===== config.mk =====
export PLATFORM = ihp-sg13g2
export DESIGN_NAME = byte_serializer
export DESIGN_NICKNAME = d
export VERILOG_FILES = /design/src/rtl/byte_serializer.sv
export SDC_FILE = /design/constraint.sdc
export NUM_CORES = 1
export LEC_CHECK = 0
export BUFFER_PORTS_ARGS = -buffer_cell sg13g2_buf_2
export CORE_AREA = 20 20 83 86
export DETAILED_ROUTE_END_ITERATION = 8
export DIE_AREA = 0 0 103 106
export GPL_ROUTABILITY_DRIVEN = 0
export HOLD_SLACK_MARGIN = 0.03
export RECOVER_POWER = 25
export SLEW_MARGIN = 20
export SYNTH_ARGS = -nofsm -noshare
export SYNTH_HDL_FRONTEND = slang
export SYNTH_SLANG_ARGS = --single-unit

===== constraint.sdc =====
create_clock -name clk -period 2.04 [get_ports clk]
set_input_delay 0.102 -clock clk [delete_from_list [all_inputs] [get_ports clk]]
set_output_delay 0.102 -clock clk [all_outputs]
set_load 0.05 [all_outputs]

===== src/rtl/byte_serializer.sv =====
// rtl/byte_serializer.sv - parallel word to serial bit stream, one bit per clock, selectable bit order
// Build option: define SERIALIZER_PARITY_EN to append one even-parity bit after the data bits.
module byte_serializer #(
    parameter int WIDTH = 8
) (
    input  logic             clk,
    input  logic             rst_n,
    input  logic [WIDTH-1:0] i_data_in,
    input  logic             i_data_valid,
    input  logic             i_msb_first,
    output logic             o_data_ready,
    output logic             o_serial_out,
    output logic             o_serial_valid,
    output logic             o_frame_done,
    output logic             o_busy
);
    localparam int CW = $clog2(WIDTH);
    localparam logic [CW-1:0] LAST = CW'(WIDTH - 1);

`ifdef SERIALIZER_PARITY_EN
    typedef enum logic [1:0] {IDLE, SHIFT, PARITY} state_t;
`else
    typedef enum logic [0:0] {IDLE, SHIFT} state_t;
`endif

    state_t           r_state;
    state_t           w_state_nx;
    logic [WIDTH-1:0] r_shift;
    logic [CW-1:0]    r_cnt;
    logic             r_msb;
    logic             w_head;
    logic             w_last;
    logic             w_ready;
    logic             w_accept;
`ifdef SERIALIZER_PARITY_EN
    logic             r_par;
`endif

    // The head bit always sits at one end of the shift register; the register moves toward it.
    assign w_head   = r_msb ? r_shift[WIDTH-1] : r_shift[0];
    assign w_last   = (r_cnt == LAST);
`ifdef SERIALIZER_PARITY_EN
    assign w_ready  = (r_state == IDLE) || (r_state == PARITY);
`else
    assign w_ready  = (r_state == IDLE) || ((r_state == SHIFT) && w_last);
`endif
    assign w_accept = i_data_valid && w_ready;

    assign o_data_ready = w_ready;
    assign o_busy       = (r_state != IDLE);

    always_ff @(posedge clk or negedge rst_n) begin
        if (!rst_n) begin
            r_state <= IDLE;
        end else begin
            r_state <= w_state_nx;
        end
    end

    always_comb begin
        w_state_nx     = r_state;
        o_serial_out   = 1'b0;
        o_serial_valid = 1'b0;
        o_frame_done   = 1'b0;
        case (r_state)
            IDLE: begin
                if (w_accept) w_state_nx = SHIFT;
            end
            SHIFT: begin
                o_serial_out   = w_head;
                o_serial_valid = 1'b1;
`ifdef SERIALIZER_PARITY_EN
                if (w_last) w_state_nx = PARITY;
`else
                o_frame_done   = w_last;
                if (w_last) w_state_nx = w_accept ? SHIFT : IDLE;
`endif
            end
`ifdef SERIALIZER_PARITY_EN
            PARITY: begin
                o_serial_out   = r_par;
                o_serial_valid = 1'b1;
                o_frame_done   = 1'b1;
                w_state_nx     = w_accept ? SHIFT : IDLE;
            end
`endif
            default: w_state_nx = IDLE;
        endcase
    end

    always_ff @(posedge clk or negedge rst_n) begin
        if (!rst_n) begin
            r_shift <= '0;
            r_cnt   <= '0;
            r_msb   <= 1'b0;
`ifdef SERIALIZER_PARITY_EN
            r_par   <= 1'b0;
`endif
        end else if (w_accept) begin
            r_shift <= i_data_in;
            r_cnt   <= '0;
            r_msb   <= i_msb_first;
`ifdef SERIALIZER_PARITY_EN
            r_par   <= 1'b0;
`endif
        end else if (r_state == SHIFT) begin
            r_shift <= r_msb ? {r_shift[WIDTH-2:0], 1'b0} : {1'b0, r_shift[WIDTH-1:1]};
            r_cnt   <= w_last ? '0 : r_cnt + 1'b1;
`ifdef SERIALIZER_PARITY_EN
            r_par   <= r_par ^ w_head;
`endif
        end
    end
endmodule


# [After elaboration in Yosys (flattened, before gate mapping)]
# Cells that the tools add are included.
[classes] muxes=13 eq_ne=1 n_reduce_logical=4 n_addsub=1 n_bitwise=1
[op_table] operator="2-to-1 mux 8 bit" count=3
[op_table] operator="2-to-1 mux 3 bit" count=3
[op_table] operator="2-to-1 mux 1 bit" count=6
[op_table] operator="adder 3 x 1 -> 3 bit, second input constant" count=1
[op_table] operator="equality test 3 bit, second input constant" count=1
[op_table] operator="logical AND 1 bit" count=2
[op_table] operator="one-hot mux 1 bit (2 select lines)" count=1
[op_table] operator="nonzero test 2 bit" count=1
[op_table] operator="logical OR 1 bit" count=1
[op_table] operator="NOT 1 bit" count=1
[word_totals] reg_bits=13 word_cells=24

# [Logic depth before layout (Yosys ltp)]
# Gate-level depths: netlist (run 1).
[logic_depth] word_depth=7 depth_mapped=4 ltp_nobuf=3

# [Least setup slack after synthesis (run 1)]
# Ideal clock, no wire load.
[synth_path] kind="register -> output" from="reg r_state (netlist: o_busy)" to="out o_serial_out" path_stages_with_launch=4 required_time_ns=1.938 t_arrival_ns=0.967 n_path_buf=1 path_slack_ns=0.971 cell_sequence="dfrbpq_1 -> inv_1 -> buf_1 -> a21oi_1"
[synth_via] elab_chain_cells=1
[synth_rtl] item="from (decl)" line="26" source="state_t r_state;"
[synth_rtl] item="from (signal assigned)" line="56" source="r_state <= w_state_nx;"
[synth_rtl] item="2-to-1 mux 1 bit" line="65" source="case (r_state)"
[synth_rtl] item="to (decl)" line="12" source="output logic o_serial_out,"
# No other way between the ends.

# [Final worst setup path (run 1)]
# Same ends and word-level chain as after synthesis.

==> results.toml, run 1 <==
[floorplanning]
dieArea_sq_um = 10920
die_w_um = 103
start_util_pct = 35.87
rows = 16
core-area_sq_um = 3774
nWellTaps = 0
pin_count = 17
die_h_um = 106

[power]
peakVddDrop_mv = 3.487
power_density_nw_per_um2 = 615.8
power.total_mw = 0.9295
p_leak_nw = 146.8

[drt]
drt_iter0_markers = 27
wl_metal2_um = 1286
drc_errors = 0
wl_metal4_um = 7
route.metal3.wl_um = 1219
postRouteAntennaNets = 0
dr.pass1.iters = 4
vias = 621
viasPerCell = 6.149
wl_per_cell_um = 24.87
wl_um = 2512
top_layer = "Metal4"

[yosys]
yosys.area.top_type = "dfrbpq_1"
synth_area_leaders = "dfrbpq_1 47%, mux2_1 12%, o21ai_1 7.4%"
yosysSeqAreaShare_pct = 47.06
synthDominantCellAreaShare_pct = 47.06
syn_inst = 80
synth.distinct_cells = 19
syn_area_sq_um = 1354
yosys_register_bits = 13
ys_warn_count = 1
avgSynthCellArea_sq_um = 16.92
mappedNetlistNets = 92

[timing]
drv_fanout = 0
rsz0062_at_grt = "false"
fin_crit_ns = 1.015
tightest_slew_ns = 0.2099
drv_slew = 0
hold_viol_final = 0
fmax_mhz = 984.7
finClkSkew_ns = 0.001559
fin_tns_setup_ns = 0
setup_viol = 0
fin_crit_sh_pct = 49.78
hold_ws_ns = 0.1053
timing.slew.headroom_pct = 91.63

[global_route]
grtUsageTotal_pct = 3.352
grt_max_degree = 9
gr-total-overflow = 0
grt_pass1_vias = 631
antenna_found_initial = 0
grt_first_pass_wirelength_um = 3996

[worst_hold_path]
hold_depth = 2
hp-class = "in -> reg"
hp-start = "i_data_valid"
min_to = "o_busy$_DFF_PN0_"

[clock_network]
cts_buffer_depth = 2
cts_resized = 0
root_buffer = "buf_2"
cts_inserted_buffers = 3
htreeDepth = 1
cts_tree = "built"
clk_pin_slew_worst_paths_ns = 0.08
cts.sinks = 13
hold_buffers = 0
insertion_delay_ns = 0.18
cts_setup_buffers = 0

[flow_run]
maxCapViolCount = 0

[placement]
hpwl_um = 1990
port_buffers = 16
dp_cells = 97

[layout]
final_util_pct = 40.00
drive_above_1_share_pct = 18.81
fin_cells = 101
synthToLayoutAreaGrowth_pct = 11.53
mostFrequentLayoutCell = "buf_2"
final_cell_mix = "18 x buf_2, 13 x dfrbpq_1, 11 x o21ai_1"
nets = 114
antenna_cells = 0

[worst_setup_path]
end_kind = "output pin"
ff2ff_path_depth = 4
crit_fanout = 8
r2r_setup_slack_ns = 1.07
startpoint_type = "register"
r2r-end = "r_msb$_DFFE_PN0P_"
critPathArrivalTime_ns = 0.91
reg2reg_from = "r_cnt[0]$_DFFE_PN0P_"
crit_path_start = "o_busy$_DFF_PN0_"
path_class = "reg -> out"
worst_ep_required_time_ns = 1.94

[status]
outcome = "complete, no violations"
-- cell type report --
cell class | count | area, sq um
repair buffers | 23 | 194.1
multi-input cells | 59 | 635.0
flip-flops and latches | 13 | 636.9
clock buffers | 3 | 27.22
clock inverters | 1 | 5.443
inverters | 2 | 10.89
fillers | 247 | 2264
-- report_power, final --
group          internal, mW  switching [mW]
combinational         0.129           0.183
clock                0.0312          0.0560
sequential            0.477          0.0532
-- logic make-up (layout without fill, tap and decap cells) --
| kind of cell | Yosys count | in the layout | synth area share [%] |
|---|---|---|---|
| AND/OR/NAND/NOR | 21 | 21 | 14.08 |
| multiplexers | 9 | 9 | 12.07 |
| buffers and inverters | 8 | 29 | 6.034 |
| flip-flops | 13 | 13 | 47.06 |
| AO/OA/AOI/OAI | 29 | 29 | 20.76 |
-- Yosys cell counts --
cell and number:
nand2_1 5, a21oi_1 9, a21o_1 1, and4_1 1
buf_8 1, buf_2 2, buf_4 1, nand4_1 1
nor2b_1 7, nand3_1 1, buf_1 2, nand2b_2 1
inv_1 2, dfrbpq_1 13, nand2b_1 3, nor2_1 2
o21ai_1 11, mux2_1 9, a22oi_1 8
-- sequential cells by signal, summed over array words and instances (netlist names) --
signal   flops
o_busy       1
r_cnt        3
r_shift      8
r_msb        1
-- stage by stage --
stage               area (sq um)  setup slack [ns]
floorplan                   1354            0.9705
global placement            1479             1.136
detailed placement          1479             1.098
CTS                         1511             1.020
global route                1510            0.9319
finish                      1510             1.025
-- per-layer routing --
metal | track usage [%] | vias to the layer above
Metal1 | - | 339
Metal2 | 8.000 | 278
Metal3 | 5.727 | 4
Metal4 | 0 | 0
Metal5 | 0 | -
-- critical path, stage by stage, from the launching register on --
cell,delay [ns]
dfrbpq_1,0.22
inv_1,0.07
buf_1,0.16
a21oi_1,0.11
buf_2,0.17
-- worst max path at each step --
stage / endpoint / slack, ns
floorplan: o_serial_out / 0.97
global placement: r_msb$_DFFE_PN0P_ / 1.14
detailed placement: r_msb$_DFFE_PN0P_ / 1.10
CTS: o_serial_out / 1.02
global route: o_serial_out / 0.93
finish: o_serial_out / 1.02
No activity file was read; power rests on OpenSTA's default activity.
==> inputs of run 2 (changes only) <==
--- a/config.mk
+++ b/config.mk
@@ -5,6 +5,7 @@
 export SDC_FILE = /design/constraint.sdc
 export NUM_CORES = 1
 export LEC_CHECK = 0
+export ABC_AREA = 1
 export BUFFER_PORTS_ARGS = -buffer_cell sg13g2_buf_2
 export CORE_AREA = 20 20 83 86
 export DETAILED_ROUTE_END_ITERATION = 8
==> constraint.sdc (replaced) <==
create_clock -name clk -period 1.1 [get_ports clk]
set_input_delay 0.055 -clock clk [delete_from_list [all_inputs] [get_ports clk]]
set_output_delay 0.055 -clock clk [all_outputs]
set_load 0.05 [all_outputs]
==> results.toml, run 2 <==
[status]
outcome = "complete, no violations"

[worst_setup_path]
r2r-end = "r_shift[7]$_DFFE_PN0P_"
critPathArrivalTime_ns = 1.05
r2r_setup_slack_ns = 0.12
worst_ep_required_time_ns = 1.17
reg2reg_from = "r_cnt[0]$_DFFE_PN0P_"
startpoint_type = "register"
path_class = "reg -> reg"
ff2ff_path_depth = 7
crit_fanout = 8
crit_path_start = "r_cnt[0]$_DFFE_PN0P_"
endpoint = "r_shift[7]$_DFFE_PN0P_"
end_kind = "register"

[power]
p_seq_share_pct = 54.9
clkPwrFrac_pct = 8.1
p_leak_nw = 148.3
p_int_mw = 1.272
switching_share_pct = 35.06
p_comb_share_pct = 37.0
power_density_nw_per_um2 = 1325
peakVddDrop_mv = 14.65
power.total_mw = 1.959
p_switching_mw = 0.6867

[clock_network]
cts.sinks = 13
htreeDepth = 1
cts_buffer_depth = 2
cts_inserted_buffers = 3
insertion_delay_ns = 0.17
clk_pin_slew_worst_paths_ns = 0.08
root_buffer = "buf_2"
hold_buffers = 0
cts_setup_buffers = 0
cts_tree = "built"

[global_route]
grt_max_degree = 9
gr-total-overflow = 0
antenna_found_initial = 0
grt_first_pass_wirelength_um = 3823
grt_pass1_vias = 625
grtUsageTotal_pct = 3.208

[layout]
largestRegisters = "r_shift (8), r_cnt (3)"
largest_register = "r_shift"
final_cell_mix = "28 x nand2_1, 19 x buf_2, 14 x inv_1"
drive_above_1_share_pct = 18.64
final.fill_count = 248
largest_reg_flops = 8
fin_cells = 118
synthToLayoutAreaGrowth_pct = 13.35
antenna_cells = 0
mostFrequentLayoutCell = "nand2_1"
nets = 131

[flow_run]
maxCapViolCount = 0

[timing]
drv_fanout = 0
fin_tns_setup_ns = 0
setup_viol = 0
finClkSkew_ns = 0.0005796
tightest_slew_ns = 0.2228
fin_crit_ns = 0.9833
fin_ws_ns = 0.1167
fmax_mhz = 1017
timing.slew.headroom_pct = 91.11
hold_viol_final = 0
drv_slew = 0
fin_crit_sh_pct = 89.39
rsz0062_at_grt = "false"

[placement]
pre_cts_slack_ns = 0.1356
hpwl_um = 1863
port_buffers = 16
dp_cells = 114

[yosys]
synthDominantCellAreaShare_pct = 48.82
yosys.area.top_type = "dfrbpq_1"
synth.distinct_cells = 13
synth_area_leaders = "dfrbpq_1 49%, nand2_1 16%, a21oi_1 8.3%"
avgSynthCellArea_sq_um = 13.45
yosysMostFrequentCell = "nand2_1"
syn_area_sq_um = 1305
syn_inst = 97
yosysSeqAreaShare_pct = 48.82
synth_top_cells_by_count = "28 x nand2_1, 13 x dfrbpq_1, 13 x inv_1"
ys_warn_count = 1
mappedNetlistNets = 109
synth-main-ff-cell = "dfrbpq_1"
yosys_register_bits = 13

[floorplanning]
die_w_um = 103
die_h_um = 106
nWellTaps = 0
start_util_pct = 34.57
rows = 16
core-area_sq_um = 3774
dieArea_sq_um = 10920
pin_count = 17

[worst_hold_path]
hp-class = "in -> reg"

[drt]
route.metal3.wl_um = 941
wl_um = 2346
dr.pass1.iters = 4
wl_metal2_um = 1373
postRouteAntennaNets = 0
wl_per_cell_um = 19.88
wl_metal4_um = 31
drc_errors = 0
drt_iter0_markers = 48
vias = 637
viasPerCell = 5.398
==> run 2: cell type report <==
cell class / count / area (sq um) / area share (%)
clock buffers: 3 / 27.22 / 1.840
clock inverters: 1 / 5.443 / 0.3681
inverters: 13 / 70.76 / 4.785
multi-input cells: 66 / 549.8 / 37.18
flip-flops and latches: 13 / 636.9 / 43.07
repair buffers: 22 / 188.7 / 12.76
==> run 2: repair_timing <==
action                                  4_1_cts  5_1_grt
endpoints found under the setup margin        0        1
hold endpoints to repair                      0        0
resized for setup                             0        1
==> run 2: critical path, cell delays in order, from the launching register on <==
cell and delay (ns):
dfrbpq_1 0.24, nand3_1 0.13, nand2_2 0.09, nand2_2 0.09, buf_1 0.16, nand2_1 0.06, nand3_1 0.07, nand2_1 0.04
==> run 2: layer usage <==
metal	vias to the layer above	share of wire [%]	global-route usage, %
Metal3	10	40	4.575
Metal4	0	1.3	0
Metal1	360	-	-
Metal5	-	0	0
Metal2	267	59	8.920
==> run 2: cells by family (layout without fill, tap and decap cells) <==
kind of cell           count (synthesis)  after routing  share of synthesized area (%)
buffers and inverters                 18             39                          9.041
AND/OR/NAND/NOR                       46             46                          28.10
AO/OA/AOI/OAI                         20             20                          14.04
flip-flops                            13             13                          48.82
==> run 2: worst min path at each step <==
stage	to	from	depth (start not counted)
floorplan	o_busy$_DFF_PN0_	rst_n	0
global placement	r_shift[6]$_DFFE_PN0P_	i_data_in[6]	3
detailed placement	r_msb$_DFFE_PN0P_	i_msb_first	3
CTS	r_msb$_DFFE_PN0P_	i_msb_first	3
global route	r_msb$_DFFE_PN0P_	i_msb_first	3
finish	r_msb$_DFFE_PN0P_	i_msb_first	3
==> run 2: through the flow <==
step                      hold slack, ns  util, %  area, sq um
after floorplan                   0.1515        -         1305
after global placement            0.2393    38.32         1446
after detailed placement          0.2322    38.32         1446
after CTS                        0.04090    39.18         1479
after global routing             0.03093    39.18         1479
final                            0.04825    39.18         1479
==> run 2: power groups by stage <==
stage	clock, mW	combinational, mW	sequential [mW]
detailed placement	0	0.726	1.09
floorplan	0	0.560	1.07
global route	0.186	0.824	1.10
CTS	0.165	0.733	1.07
finish	0.159	0.725	1.07
global placement	0	0.719	1.09
